==> config.mk <==
export PLATFORM = ihp-sg13g2
export DESIGN_NAME = ex_muldiv_unit
export DESIGN_NICKNAME = d
export VERILOG_FILES = /design/src/rtl/ex_muldiv_unit.sv
export SDC_FILE = /design/constraint.sdc
export NUM_CORES = 1
export LEC_CHECK = 0
export BUFFER_PORTS_ARGS = -buffer_cell sg13g2_buf_4
export CAP_MARGIN = 40
export CORE_AREA = 24 24 351 354
export DETAILED_ROUTE_END_ITERATION = 7
export DIE_AREA = 0 0 375 378
export PLACE_DENSITY = 0.49
export REMOVE_ABC_BUFFERS = 1
export SYNTH_ARGS = -nofsm -noshare
export SYNTH_HDL_FRONTEND = slang
export SYNTH_SLANG_ARGS = --single-unit
==> constraint.sdc <==
create_clock -name i_clk -period 4.1 [get_ports i_clk]
set_clock_uncertainty 0.15 [all_clocks]
set_input_delay 0 -clock i_clk [delete_from_list [all_inputs] [get_ports i_clk]]
set_output_delay 0 -clock i_clk [all_outputs]
set_load 0.02 [all_outputs]
==> src/rtl/ex_muldiv_unit.sv <==
// Iterative RV32M multiply/divide unit for the EX stage: one shift-add or
// shift-subtract step per cycle, sign fix-up on the final step, registered result.
module ex_muldiv_unit #(
  parameter int XLEN = 32
) (
  input  logic            i_clk,
  input  logic            i_reset,
  input  logic            i_start,
  input  logic            i_flush,
  input  logic            i_hold,
  input  logic [2:0]      i_funct_3,
  input  logic [XLEN-1:0] i_rs1_data,
  input  logic [XLEN-1:0] i_rs2_data,
  output logic            o_stall,
  output logic            o_done,
  output logic [XLEN-1:0] o_result
);

  localparam int CNT_W = $clog2(XLEN);
  localparam logic [CNT_W-1:0] LAST_CNT = CNT_W'(XLEN - 1);
  localparam logic [XLEN-1:0]  MIN_INT  = {1'b1, {(XLEN-1){1'b0}}};
  localparam logic [XLEN-1:0]  ALL_ONES = {XLEN{1'b1}};

  typedef enum logic [1:0] {
    ST_IDLE = 2'd0,
    ST_CALC = 2'd1,
    ST_DONE = 2'd2
  } state_t;

  function automatic logic [XLEN-1:0] neg_x(input logic [XLEN-1:0] v);
    return ~v + {{(XLEN-1){1'b0}}, 1'b1};
  endfunction

  function automatic logic [2*XLEN-1:0] neg_w(input logic [2*XLEN-1:0] v);
    return ~v + {{(2*XLEN-1){1'b0}}, 1'b1};
  endfunction

  state_t           state_r, state_s;
  logic [CNT_W-1:0] cnt_r;
  logic [2:0]       funct_r;
  logic [XLEN-1:0]  a_r, b_r, hi_r, lo_r, result_r;
  logic             neg_r, done_r;

  logic             signed_a_s, signed_b_s, sa_s, sb_s, neg_in_s, accept_s;
  logic             div_zero_s, ovf_s, special_s;
  logic [XLEN-1:0]  mag_a_s, mag_b_s, special_res_s;
  logic [XLEN:0]    acc_s, shifted_s, diff_s;
  logic [XLEN-1:0]  step_hi_s, step_lo_s, div_pick_s, div_fix_s, calc_res_s;
  logic [2*XLEN-1:0] prod_s, prod_fix_s;

  // Operand decode: signedness, magnitudes and one-cycle special cases.
  always_comb begin
    signed_a_s = i_funct_3[2] ? ~i_funct_3[0] : (i_funct_3[1:0] != 2'b11);
    signed_b_s = i_funct_3[2] ? ~i_funct_3[0] : ~i_funct_3[1];
    sa_s       = signed_a_s & i_rs1_data[XLEN-1];
    sb_s       = signed_b_s & i_rs2_data[XLEN-1];
    mag_a_s    = sa_s ? neg_x(i_rs1_data) : i_rs1_data;
    mag_b_s    = sb_s ? neg_x(i_rs2_data) : i_rs2_data;
    // Remainder takes the dividend's sign; product and quotient the XOR.
    neg_in_s   = (i_funct_3[2] & i_funct_3[1]) ? sa_s : (sa_s ^ sb_s);
    div_zero_s = i_funct_3[2] & (i_rs2_data == {XLEN{1'b0}});
    ovf_s      = i_funct_3[2] & ~i_funct_3[0] & (i_rs1_data == MIN_INT) &
                 (i_rs2_data == ALL_ONES);
    special_s  = div_zero_s | ovf_s;
    if (div_zero_s) begin
      special_res_s = i_funct_3[1] ? i_rs1_data : ALL_ONES;
    end else begin
      special_res_s = i_funct_3[1] ? {XLEN{1'b0}} : MIN_INT;
    end
    accept_s = (state_r == ST_IDLE) & i_start & ~i_flush;
    o_stall  = i_start & ~i_flush & (state_r != ST_DONE);
  end

  // One iteration step and the sign-fixed result of the final step.
  always_comb begin
    acc_s     = {1'b0, hi_r} + (lo_r[0] ? {1'b0, a_r} : {(XLEN+1){1'b0}});
    shifted_s = {hi_r, lo_r[XLEN-1]};
    diff_s    = shifted_s - {1'b0, b_r};
    if (funct_r[2]) begin
      step_hi_s = diff_s[XLEN] ? shifted_s[XLEN-1:0] : diff_s[XLEN-1:0];
      step_lo_s = {lo_r[XLEN-2:0], ~diff_s[XLEN]};
    end else begin
      step_hi_s = acc_s[XLEN:1];
      step_lo_s = {acc_s[0], lo_r[XLEN-1:1]};
    end
    prod_s     = {step_hi_s, step_lo_s};
    prod_fix_s = neg_r ? neg_w(prod_s) : prod_s;
    div_pick_s = funct_r[1] ? step_hi_s : step_lo_s;
    div_fix_s  = neg_r ? neg_x(div_pick_s) : div_pick_s;
    if (funct_r[2]) begin
      calc_res_s = div_fix_s;
    end else if (funct_r[1:0] == 2'b00) begin
      calc_res_s = prod_fix_s[XLEN-1:0];
    end else begin
      calc_res_s = prod_fix_s[2*XLEN-1:XLEN];
    end
  end

  // Next-state logic; flush overrides everything.
  always_comb begin
    state_s = state_r;
    case (state_r)
      ST_IDLE: begin
        if (accept_s) begin
          state_s = special_s ? ST_DONE : ST_CALC;
        end else begin
          state_s = ST_IDLE;
        end
      end
      ST_CALC: begin
        if (i_flush) begin
          state_s = ST_IDLE;
        end else if (cnt_r == LAST_CNT) begin
          state_s = ST_DONE;
        end else begin
          state_s = ST_CALC;
        end
      end
      ST_DONE: begin
        if (i_flush) begin
          state_s = ST_IDLE;
        end else if (i_hold) begin
          state_s = ST_DONE;
        end else begin
          state_s = ST_IDLE;
        end
      end
      default: state_s = ST_IDLE;
    endcase
  end

  // State, datapath and output registers.
  always_ff @(posedge i_clk or posedge i_reset) begin
    if (i_reset) begin
      state_r  <= ST_IDLE;
      cnt_r    <= {CNT_W{1'b0}};
      funct_r  <= 3'b000;
      a_r      <= {XLEN{1'b0}};
      b_r      <= {XLEN{1'b0}};
      hi_r     <= {XLEN{1'b0}};
      lo_r     <= {XLEN{1'b0}};
      neg_r    <= 1'b0;
      done_r   <= 1'b0;
      result_r <= {XLEN{1'b0}};
    end else begin
      state_r <= state_s;
      done_r  <= (state_s == ST_DONE);
      case (state_r)
        ST_IDLE: begin
          if (accept_s) begin
            funct_r <= i_funct_3;
            a_r     <= mag_a_s;
            b_r     <= mag_b_s;
            hi_r    <= {XLEN{1'b0}};
            lo_r    <= i_funct_3[2] ? mag_a_s : mag_b_s;
            neg_r   <= neg_in_s;
            cnt_r   <= {CNT_W{1'b0}};
            if (special_s) begin
              result_r <= special_res_s;
            end
          end
        end
        ST_CALC: begin
          if (!i_flush) begin
            hi_r  <= step_hi_s;
            lo_r  <= step_lo_s;
            cnt_r <= cnt_r + {{(CNT_W-1){1'b0}}, 1'b1};
            if (cnt_r == LAST_CNT) begin
              result_r <= calc_res_s;
            end
          end
        end
        default: begin
        end
      endcase
    end
  end

  assign o_done   = done_r;
  assign o_result = result_r;

endmodule

Yosys cells after proc, flatten, opt, wreduce, memory -nomap -nowiden
Index checks and enable logic that the tools add are counted.

Register bits after elaboration: 172. Bits in latches: 0. Memories kept: 0. Bits in read-only memories: 0. RAM bits: 0.

$lt $le $gt $ge: 0. Divide/modulo/power cells: 0. Muxes and demuxes: 39. Bitwise logic cells: 21. Multipliers: 0. Shift-type cells: 0. $add $sub $neg: 7. Reductions and logical operators: 7. Eq/ne operators: 12.

Operators by type and width (number): 2-to-1 mux 32 bit (22); case mux 32 bit (2 select lines) (3); adder 32 x 1 -> 32 bit (second input constant) (3); inverter 32 bit (3); adder 64 x 1 -> 64 bit (second input constant) (1); == test 32 bit (second input constant) (2); 2-to-1 mux 64 bit (1); inverter 64 bit (1); adder 32 x 32 -> 33 bit (1); subtractor 33 x 32 -> 33 bit (1); logical NOT 32 bit (1); 2-to-1 mux 2 bit (6); != test 2 bit (second input constant) (6); AND 1 bit (11); 2-to-1 mux 5 bit (2); case mux 5 bit (2 select lines) (1); case mux 2 bit (3 select lines) (1); adder 5 x 1 -> 5 bit (second input constant) (1); == test 5 bit (second input constant) (1); AND reduction 5 bit (1); == test 2 bit (second input constant) (2); logical NOT 2 bit (2); inverter 1 bit (4); 2-to-1 mux 1 bit (3); 6 further kinds (6).

Logic depth before layout (Yosys ltp)
Gate-level depths: netlist (run 1).

Depth after elaboration: 11. Depth in mapped cells: 25.

Least setup slack after synthesis (run 1)
OpenSTA, ideal clock, no wires.

Path type: reg2reg. Start: register b_r[6]. End: register result_r[31] (netlist: o_result[31]). Data arrival time: 2.863 ns. Data required time: 3.811 ns. Library setup time: 0.139 ns. Period minus slack after synthesis: 3.151 ns. Path slack: 0.949 ns. Cell stages (with the launch flop): 25. Cells stage by stage: dfrbpq_1 > buf_8 > nor2b_2 > buf_8 > nor3_1 > or3_2 > a221oi_1 > buf_2 > a21oi_2 > a21o_1 > buf_2 > a21o_2 > buf_8 > buf_8 > a21oi_1 > mux2_1 > or4_1 > buf_1 > nor3_2 > and4_1 > buf_4 > nand3_1 > o21ai_1 > xnor2_1 > a221oi_1.

Word-level cells in the longest chain between the ends: 11. Elaborated cells between the ends (all ways): 17. Those cells by class: 3 x add/sub; 11 x mux; 3 x bitwise.

Ends and longest elaborated chain: start, declared (RTL line 41) `logic [XLEN-1:0] a_r, b_r, hi_r, lo_r, result_r;`; start signal, assigned (RTL line 139) `b_r <= {XLEN{1'b0}};`; start signal, assigned (RTL line 153) `b_r <= mag_b_s;`; subtractor 33 x 32 -> 33 bit * (RTL line 78) `diff_s = shifted_s - {1'b0, b_r};`; 2-to-1 mux 32 bit / inverter 1 bit (equally long branches) (RTL line 80, 81); 2-to-1 mux 32 bit (RTL line 79) `if (funct_r[2]) begin`; inverter 64 bit / 2-to-1 mux 32 bit (equally long branches) (RTL line 35, 88); adder 64 x 1 -> 64 bit / inverter 32 bit (equally long branches) (RTL line 35, 31); 2-to-1 mux 64 bit / adder 32 x 1 -> 32 bit (equally long branches) (RTL line 87, 31); 2-to-1 mux 32 bit, on equally long branches (RTL line 92, 89); 2-to-1 mux 32 bit * (RTL line 90) `if (funct_r[2]) begin`; 2-to-1 mux 32 bit * (RTL line 168) `if (cnt_r == LAST_CNT) begin`; 2-to-1 mux 32 bit * (RTL line 164) `if (!i_flush) begin`; case mux 32 bit (2 select lines) * (RTL line 148) `case (state_r)`; end signal, assigned (RTL line 144) `result_r <= {XLEN{1'b0}};`; end signal, assigned (RTL line 159) `result_r <= special_res_s;`; end signal, assigned (RTL line 169) `result_r <= calc_res_s;`; end, declared (RTL line 41).

Mark *: on every way between the ends. The rest lies on a longest branch, timed or not. The select of a mux whose other input is x is not followed. A chain may end at the register's enable or synchronous reset.

Worst setup path in the final report (run 1)
Start: register hi_r[13]. End: register result_r[30] (netlist: o_result[30]).

Word-level cells in the longest chain between the ends: 11. Elaborated cells between the ends (all ways): 18. Those cells by class: 4 x add/sub; 11 x mux; 3 x bitwise.

Ends and longest elaborated chain: start, declared (RTL line 41); start signal, assigned (RTL line 140) `hi_r <= {XLEN{1'b0}};`; start signal, assigned (RTL line 154) `hi_r <= {XLEN{1'b0}};`; start signal, assigned (RTL line 165) `hi_r <= step_hi_s;`; subtractor 33 x 32 -> 33 bit (RTL line 78); 2-to-1 mux 32 bit / inverter 1 bit (equally long branches) (RTL line 80, 81); 2-to-1 mux 32 bit (RTL line 79); inverter 64 bit / 2-to-1 mux 32 bit (equally long branches) (RTL line 35, 88); adder 64 x 1 -> 64 bit / inverter 32 bit (equally long branches) (RTL line 35, 31); 2-to-1 mux 64 bit / adder 32 x 1 -> 32 bit (equally long branches) (RTL line 87, 31); 2-to-1 mux 32 bit, on equally long branches (RTL line 92, 89); 2-to-1 mux 32 bit * (RTL line 90); 2-to-1 mux 32 bit * (RTL line 168); 2-to-1 mux 32 bit * (RTL line 164); case mux 32 bit (2 select lines) * (RTL line 148).

Marked as above.

==> impl_metrics.ini, run 1 <==
[placement]
place_hpwl_mm = 106
dpl_worst_slack_ps = 113
gp_congestion = 0.551
placed_cell_area_mm2 = 0.0371
place.port_buffers = 105

[floorplanning]
fp.dieArea_mm2 = 0.142
floorplan.io_pins = 106
die_h_um = 378
number_of_rows_in_the_core_area = 86
start_util = 0.348
die_w_um = 375
floorplan.core_area_mm2 = 0.106
tap_cells = 0

[synthesis]
postSynth.topFlopCell = dfrbpq_1
synth.ff_latch_count = 171
syn_avg_cell_area_um2 = 12.0
yosysTopAreaCell = dfrbpq_1
synth.area.top_cells = dfrbpq_1 (23%), o21ai_1 (7.9%), nand2_1 (6.8%)
synth.cell_area_mm2 = 0.0370
syn_inst = 3083
synth_largest_type_area_fraction = 0.227
count_of_warnings_emitted_by_yosys = 1
ys_seq_area_frac = 0.227
synth_cell_type_count = 42

[final_layout]
final_cell_area_mm2 = 0.0410
drive_gt1_frac = 0.0719
design.final.nets = 3332
area_growth_pct = 10.9
fin_util = 0.386
insertedDiodeCount = 0

[sta]
maxClockFrequency_ghz = 0.253
slew-limit-headroom = 0.696
final.min_clock_period_ps = 3950
fanout_violations = 1
totalNegativeSetupSlack_ps = 0
grt_setup_unrepaired = false
transition_time_at_the_pin_with_the_least_slew_margin_ps = 763
final-setup-viol-count = 0
setup_ws_ps = 148
fin_crit_sh = 0.964
timing.final.max_slew_violations = 0
timing_hold_violations_final = 0

[clock_tree]
clock_tree.buffer_depth = 3
ctsRootBufferMaster = buf_16
tritoncts = built
cts-htree-levels = 5
clkSinkCount = 171
clk_pin_slew_ps = 20
clock_latency_ps = 330
cts_inserted_buffers = 49

[route]
detail_route.drc_violations = 0
firstDrtPassIters = 5
dr_wl_metal3_mm = 60.1
post_drt_wl_per_cell_um = 39.0
via_per_inst = 7.20
initialDrtViolationCount = 1941
metal2Wirelength_mm = 58.8
finalWirelength_mm = 127
routed_wl_metal4_mm = 8.36
vias = 23600
drtAntennaViolNets = 0

[power_and_ir_drop]
leakage_nw = 4270
total_power_mw = 12.2
worst_ir_drop_vdd_mv = 8.15
p_per_area_mw_per_mm2 = 296

[global_routing]
grt_remaining_overflow = 0
pin_count_of_the_biggest_net_entering_global_routing = 17
grt_first_pass_wirelength_mm = 181
grt_antenna_before_repair = 1
grt_pass1_vias = 22600
gr-usage-all-layers = 0.115

[setup_path]
critPathLaunchType = register
critical_path_buf_inv_count = 1
timing_worst_setup_path_type = reg -> reg
crit_path_cell_trace = nor2b_1 -> a221oi_1 -> nor4_1 -> and3_1 -> or3_1 -> a21o_1 -> a21o_2 -> nand2_2 -> a221oi_1 -> nand4_1 -> nor3_2 -> nand3_1 -> buf_8 -> or4_1 -> nor4_2 -> or4_1 -> nand3_1
worstRegToRegCells = 17
worst_path_depth = 17
timing.critical_path.slowest_stage_cell = nor2b_1
critical_path_arrival_ps = 4000
kind_of_cell_with_the_highest_combined_delay_on_the_critical_path = simple AND/OR/NAND/NOR gates
worst_path_maximum_fanout = 8
setup.worst_path.end_class = register
timing.critical_path.required_ps = 4150
delay_of_the_slowest_cell_on_the_worst_path_ps = 320

[outcome]
violations = fanout limit
outcome = complete, but fails checks

[worst_hold_path]
hold_path_class = in -> async

[job]
maxCapViolCount = 0
worst min-delay path: cells and delay by family:
kind | cells | cell delay, ps
buffers and inverters | 3 | 400
per-layer routing:
metal,vias up,track usage,share of wire
Metal5,-,0,0.0013
Metal4,25,0.00490,0.066
Metal3,1152,0.195,0.47
Metal2,11400,0.266,0.46
Metal1,11000,-,-
sequential cells by signal, indices dropped and copies added, names as in the netlist:
name,cells
a_r,32
b_r,32
cnt_r,5
funct_r,3
hi_r,32
lo_r,32
neg_r,1
o_done,1
o_result,32
state_r,1
synthesized netlist by cell type, drive strengths merged, types with 64 or more instances:
cell and number:
mux2 85, xor2 64, dfrbpq 171, xnor2 123, a21oi 232, inv 109, nand3 104, nor4 66
nand2b 80, nor3 100, nor2 313, o21ai 322, a22oi 67, buf 436, and2 67, nand2 349
a221oi 98
worst paths after layout:
kind                                              start                  endpoint  slack [ps]
min in group i_clk                         i_funct_3[2]       a_r[31]$_DFFE_PP0P_         120
worst min register to register  o_result[8]$_DFFE_PP0P_   o_result[8]$_DFFE_PP0P_         150
max in group asynchronous                       i_reset       b_r[30]$_DFFE_PP0P_        2730
worst max register to register     hi_r[13]$_DFFE_PP0P_  o_result[30]$_DFFE_PP0P_         150
worst min-delay path                            i_reset  o_result[29]$_DFFE_PP0P_          80
worst max-delay path               hi_r[13]$_DFFE_PP0P_  o_result[30]$_DFFE_PP0P_         150
stage by stage:
| stage | cells | hold WS (ps) |
|---|---|---|
| 2_1_floorplan | 2647 | -54.4 |
| 3_3_place_gp | 3110 | 91.9 |
| 3_5_place_dp | 3110 | 91.8 |
| 4_1_cts | 3260 | 47.2 |
| 5_1_grt | 3269 | 3.35 |
| 6_report | 3269 | 83.0 |
layout by cell type, fill, tap and decap left out, drive strengths merged:
master	count
nor4	66
or3	30
nand2	349
mux4	3
nand3b	14
a21o	45
nor2b	57
or2	51
buf	521
inv	120
nand3	104
and4	19
a22oi	67
dfrbpq	171
a21oi	232
nor3	100
a221oi	98
xnor2	123
or4	19
o21ai	322
mux2	85
nand2b	80
and2	67
nand4	39
xor2	64
nor2	313
and3	20
dlygate4sd3	90
kinds of logic (layout without fill, tap and decap cells):
family	count (synthesis)	count (layout)	synth area share
xor gates and xnor gates	187	187	0.0734
AOI/OAI and AO/OA	764	764	0.210
DFF	171	171	0.227
and+or+nand+nor	1328	1328	0.318
buffers and inverters	545	731	0.127
muxes	88	88	0.0448
report_power, final:
| part | internal, mW | switching [mW] |
|---|---|---|
| sequential | 2.80 | 0.418 |
| combinational | 2.36 | 4.08 |
| clock | 1.74 | 0.749 |
| total | 6.90 | 5.25 |
final cells by class:
type	instances	area [um2]
repair buffers	562	5810
fillers	6964	65200
clock inverters	11	59.9
flip-flops and latches	171	8380
clock buffers	49	2220
inverters	109	617
multi-input cells	2367	23900
what timing repair did:
item	CTS	global route
setup buffers	0	9
gates resized for setup	0	3
hold buffers	90	0
setup endpoints to repair	0	20
hold endpoints to repair	118	0
(Power assumes the default switching activity.)
==> run 2: changes to the inputs <==
--- a/config.mk
+++ b/config.mk
@@ -10,6 +10,7 @@
 export CORE_AREA = 24 24 351 354
 export DETAILED_ROUTE_END_ITERATION = 7
 export DIE_AREA = 0 0 375 378
+export GPL_TIMING_DRIVEN = 0
 export PLACE_DENSITY = 0.49
 export REMOVE_ABC_BUFFERS = 1
 export SYNTH_ARGS = -nofsm -noshare
==> impl_metrics.ini, run 2 (same netlist as run 1, synthesis figures left out) <==
[power_and_ir_drop]
leakage_nw = 4190
switching_share = 0.431
p_per_area_mw_per_mm2 = 306
worst_ir_drop_vdd_mv = 8.91
total_power_mw = 13.1
internal-power_mw = 7.45
net-switching-power_mw = 5.66
p_comb_frac = 0.568
p_seq_frac = 0.240
clock_power_share = 0.192

[placement]
place.port_buffers = 105
place_hpwl_mm = 110
gp_congestion = 0.505

[route]
finalWirelength_mm = 138
vias = 24900
firstDrtPassIters = 7
post_drt_wl_per_cell_um = 40.5
detail_route.drc_violations = 0
initialDrtViolationCount = 2230
drtAntennaViolNets = 0
via_per_inst = 7.31

[sta]
grt_setup_unrepaired = true
maxClockFrequency_ghz = 0.249
slew-limit-headroom = 0.626
final-setup-viol-count = 0
fanout_violations = 1
timing.final.max_slew_violations = 0
transition_time_at_the_pin_with_the_least_slew_margin_ps = 939
final.min_clock_period_ps = 4020
hold_slack_ps = 80.0
fin_crit_sh = 0.981
timing_hold_violations_final = 0

[final_layout]
design.final.nets = 3469
drive_gt1_frac = 0.102
multiInputGateArea_mm2 = 0.0242
seqCellArea_mm2 = 0.00840
area_growth_pct = 16.0
mostFrequentLayoutCells = buf_1 (411), nand2_1 (348), o21ai_1 (322), nor2_1 (305), a21oi_1 (223)
mostFrequentLayoutCell = buf_1
final.fill_count = 6888
insertedDiodeCount = 0

[clock_tree]
clkSinkCount = 171
clock_tree.buffer_depth = 3
clock_latency_ps = 330
cts_inserted_buffers = 49
tritoncts = built
clk_pin_slew_ps = 30
ctsRootBufferMaster = buf_16
cts-htree-levels = 5

[global_routing]
gr-usage-all-layers = 0.123
grt_antenna_before_repair = 1
pin_count_of_the_biggest_net_entering_global_routing = 17
grt_first_pass_wirelength_mm = 192
grt_remaining_overflow = 0
grt_pass1_vias = 22800

[floorplanning]
start_util = 0.348
die_w_um = 375
die_h_um = 378
fp.dieArea_mm2 = 0.142
tap_cells = 0
number_of_rows_in_the_core_area = 86
floorplan.core_area_mm2 = 0.106
floorplan.io_pins = 106

[setup_path]
worst_path_maximum_fanout = 8
timing.critical_path.slowest_stage_cell = nor2_2
delay_of_the_slowest_cell_on_the_worst_path_ps = 300
timing.critical_path.required_ps = 4100
critical_path_arrival_ps = 4020
critPathMostFrequentCell = buf_1
timing_worst_setup_path_type = reg -> reg
setup.worst_path.end_class = register
crit_path_cell_trace = inv_1 -> buf_1 -> nand2_1 -> buf_1 -> buf_1 -> nor2_2 -> buf_2 -> buf_1 -> nor2_1 -> buf_2 -> buf_1 -> buf_1 -> nor2_2 -> buf_2 -> nand4_1 -> o21ai_1 -> nand2b_1 -> a221oi_1
critPathLaunchType = register

[outcome]
outcome = complete, but fails checks
violations = fanout limit

[job]
maxCapViolCount = 0

[worst_hold_path]
hold_path_class = in -> reg
## run 2: layout make-up
type	count	area share
clock buffer	49	0.0518
multi-input combinational	2367	0.563
timing repair buffer	699	0.173
inverter	109	0.0147
clock inverter	11	0.00140
sequential	171	0.196
## run 2: through the flow
step / std cells / setup WS (ps) / utilization / cell area (um2) / TNS [ps]
CTS: 3328 / 4.08 / 0.392 / 41700 / 0
finish: 3406 / 76.1 / 0.404 / 42900 / 0
global placement: 2752 / -5280 / 0.324 / 34400 / -460940
floorplan: 2647 / -1530 / - / 32900 / -43310
global route: 3406 / -91.9 / 0.404 / 42900 / -423
detailed placement: 3081 / -2260 / 0.346 / 36800 / -55110
## run 2: layer usage
metal,GRT usage,vias up,routed length [um]
Metal5,0.000690,-,689
Metal4,0.0152,86,13300
Metal3,0.203,1616,63100
Metal2,0.282,11900,60900
Metal1,-,11300,-
## run 2: power by group through the flow
stage / Sequential [mW] / Combinational (mW) / Clock [mW]
final: 3.15 / 7.44 / 2.52
after global routing: 3.19 / 7.95 / 2.60
after CTS: 3.12 / 6.76 / 2.51
after detailed placement: 3.11 / 6.28 / 0
after global placement: 3.56 / 5.49 / 0
after floorplan: 3.30 / 3.86 / 0
## run 2: repair_timing
action / CTS / global route
setup buffers: 102 / 86
endpoints found under the setup margin: 37 / 28
hold endpoints to repair: 119 / 0
gates resized for setup: 63 / 107
gates cloned: 0 / 0
pin swaps: 42 / 62
hold buffers: 93 / 0
## run 2: worst paths after layout
check | start | to | slack (ps) | depth (start not counted)
max in group asynchronous | i_reset | hi_r[20]$_DFFE_PP0P_ | 2700 | 7
worst max register to register | o_done$_DFF_PP0_ | o_result[31]$_DFFE_PP0P_ | 80 | 18
worst max-delay path | o_done$_DFF_PP0_ | o_result[31]$_DFFE_PP0P_ | 80 | 18
worst min register to register | a_r[3]$_DFFE_PP0P_ | a_r[3]$_DFFE_PP0P_ | 130 | 2
min in group asynchronous | i_reset | o_done$_DFF_PP0_ | 230 | 4
worst min-delay path | i_funct_3[2] | lo_r[29]$_DFFE_PP0P_ | 80 | 6
## run 2: worst max-delay path: cells and delay by family (launching register included)
| kind | cells | cell delay (ps) |
|---|---|---|
| flops | 1 | 220 |
| simple gates | 6 | 1070 |
| compound gates | 2 | 130 |
| buf+inv | 10 | 2260 |
==> run 3: changes to the inputs <==
--- a/config.mk
+++ b/config.mk
@@ -7,11 +7,11 @@
 export LEC_CHECK = 0
 export BUFFER_PORTS_ARGS = -buffer_cell sg13g2_buf_4
 export CAP_MARGIN = 40
-export CORE_AREA = 24 24 351 354
+export CORE_AREA = 24 24 377 380
 export DETAILED_ROUTE_END_ITERATION = 7
-export DIE_AREA = 0 0 375 378
+export DIE_AREA = 0 0 401 404
 export GPL_TIMING_DRIVEN = 0
-export PLACE_DENSITY = 0.49
+export PLACE_DENSITY = 0.43
 export REMOVE_ABC_BUFFERS = 1
 export SYNTH_ARGS = -nofsm -noshare
 export SYNTH_HDL_FRONTEND = slang
==> impl_metrics.ini, run 3 (same netlist as run 1, synthesis figures left out) <==
[outcome]
outcome = complete, but fails checks
violations = fanout limit

[sta]
transition_time_at_the_pin_with_the_least_slew_margin_ps = 1020
hold_slack_ps = 98.4
fanout_violations = 1
final-setup-viol-count = 0
maxClockFrequency_ghz = 0.252
grt_setup_unrepaired = true
slew-limit-headroom = 0.592
setup_ws_ps = 135
fin_crit_sh = 0.967
timing_hold_violations_final = 0
timing.final.max_slew_violations = 0
totalNegativeSetupSlack_ps = 0
final.min_clock_period_ps = 3970

[final_layout]
final-instance-count-excl-fill = 3374
insertedDiodeCount = 0
mostFrequentLayoutCells = buf_1 (358), nand2_1 (347), o21ai_1 (322), nor2_1 (306), a21oi_1 (223)
mostFrequentLayoutCell = buf_1
design.final.nets = 3437
final.fill_count = 8375
final_cell_area_mm2 = 0.0426
drive_gt1_frac = 0.107
fin_util = 0.344
area_growth_pct = 15.3

[power_and_ir_drop]
p_seq_frac = 0.242
p_per_area_mw_per_mm2 = 307
total_power_mw = 13.1
worst_ir_drop_vdd_mv = 7.59
clock_power_share = 0.192
leakage_nw = 5290
switching_share = 0.433
net-switching-power_mw = 5.66
internal-power_mw = 7.41
p_comb_frac = 0.565

[route]
post_drt_wl_per_cell_um = 42.7
via_per_inst = 7.22
firstDrtPassIters = 5
dr_wl_metal3_mm = 66.2
drtAntennaViolNets = 0
finalWirelength_mm = 144
detail_route.drc_violations = 0
metal2Wirelength_mm = 65.0
routed_wl_metal4_mm = 12.3
initialDrtViolationCount = 2122
vias = 24400

[placement]
place_hpwl_mm = 117
dpl_worst_slack_ps = -2310
placed_cell_area_mm2 = 0.0368
gp_congestion = 0.506
dp_cells = 3074
place.port_buffers = 105

[setup_path]
timing_worst_setup_path_type = reg -> reg
critPathLaunchType = register
timing.critical_path.required_ps = 4120
critical_path_arrival_ps = 3990
setup.worst_path.end_class = register
worst_path_maximum_fanout = 8

[worst_hold_path]
hold_path_class = in -> out

[floorplanning]
fp.dieArea_mm2 = 0.162
floorplan.io_pins = 106
start_util = 0.298
die_w_um = 401
number_of_rows_in_the_core_area = 93
floorplan.core_area_mm2 = 0.124
tap_cells = 0
die_h_um = 404

[clock_tree]
tritoncts = built
cts_inserted_buffers = 49
ctsRootBufferMaster = buf_16
cts-htree-levels = 5
clkSinkCount = 171
clock_latency_ps = 320
clk_pin_slew_ps = 20
clock_tree.buffer_depth = 3

[global_routing]
pin_count_of_the_biggest_net_entering_global_routing = 17
gr-usage-all-layers = 0.112
grt_antenna_before_repair = 0
grt_pass1_vias = 22800
grt_first_pass_wirelength_mm = 198
grt_remaining_overflow = 0

[job]
maxCapViolCount = 0
-- run 3: worst max-delay path, stage by stage (launching register included) --
cell	delay (ps)
dfrbpq_1	170
buf_1	170
buf_2	150
buf_2	130
a221oi_1	90
o21ai_1	120
and4_2	270
nand3_1	100
buf_4	110
buf_2	150
and4_1	120
nor3_1	120
mux2_1	150
nand3_1	110
a221oi_1	190
buf_2	130
nand4_1	180
nor3_2	140
nand3_1	100
buf_4	100
buf_8	90
nand2_1	50
xnor2_1	80
a221oi_1	460
a21oi_1	150
-- run 3: path summary, 6_finish.rpt --
check,startpoint,end,cells after the start,slack [ps]
worst max-delay path,hi_r[3]$_DFFE_PP0P_,o_result[16]$_DFFE_PP0P_,24,130
worst min-delay path,i_start,o_stall,4,100
worst max register to register,hi_r[3]$_DFFE_PP0P_,o_result[16]$_DFFE_PP0P_,24,130
worst min register to register,b_r[23]$_DFFE_PP0P_,b_r[23]$_DFFE_PP0P_,2,130
max in group asynchronous,i_reset,o_result[25]$_DFFE_PP0P_,7,2580
min in group asynchronous,i_reset,o_result[28]$_DFFE_PP0P_,4,210
-- run 3: per-layer routing --
metal / part of all wire / global-route usage
Metal5: 0.0038 / 0.000378
Metal4: 0.085 / 0.0126
Metal3: 0.46 / 0.188
Metal2: 0.45 / 0.254
-- run 3: cell type report --
class / count / area [um2] / area share
Timing Repair Buffer: 667 / 7210 / 0.169
Inverter: 109 / 628 / 0.0147
Multi-Input combinational cell: 2367 / 24100 / 0.566
Clock inverter: 11 / 59.9 / 0.00140
Sequential cell: 171 / 8400 / 0.197
Clock buffer: 49 / 2220 / 0.0521
-- run 3: what timing repair did --
item                                    CTS  global route
pin swaps                                38            64
endpoints found under the setup margin   42            28
hold endpoints to repair                117             0
hold buffers                             95             0
gates cloned                              0             0
gates resized for setup                  78            93
setup buffers                            82            76
-- run 3: power by group through the flow --
| stage | clock, mW | sequential (mW) | combinational [mW] |
|---|---|---|---|
| 2_1_floorplan | 0 | 3.30 | 3.86 |
| 5_1_grt | 2.60 | 3.21 | 7.93 |
| 6_report | 2.52 | 3.17 | 7.39 |
| 4_1_cts | 2.52 | 3.15 | 6.80 |
| 3_5_place_dp | 0 | 3.12 | 6.35 |
| 3_3_place_gp | 0 | 3.58 | 5.59 |
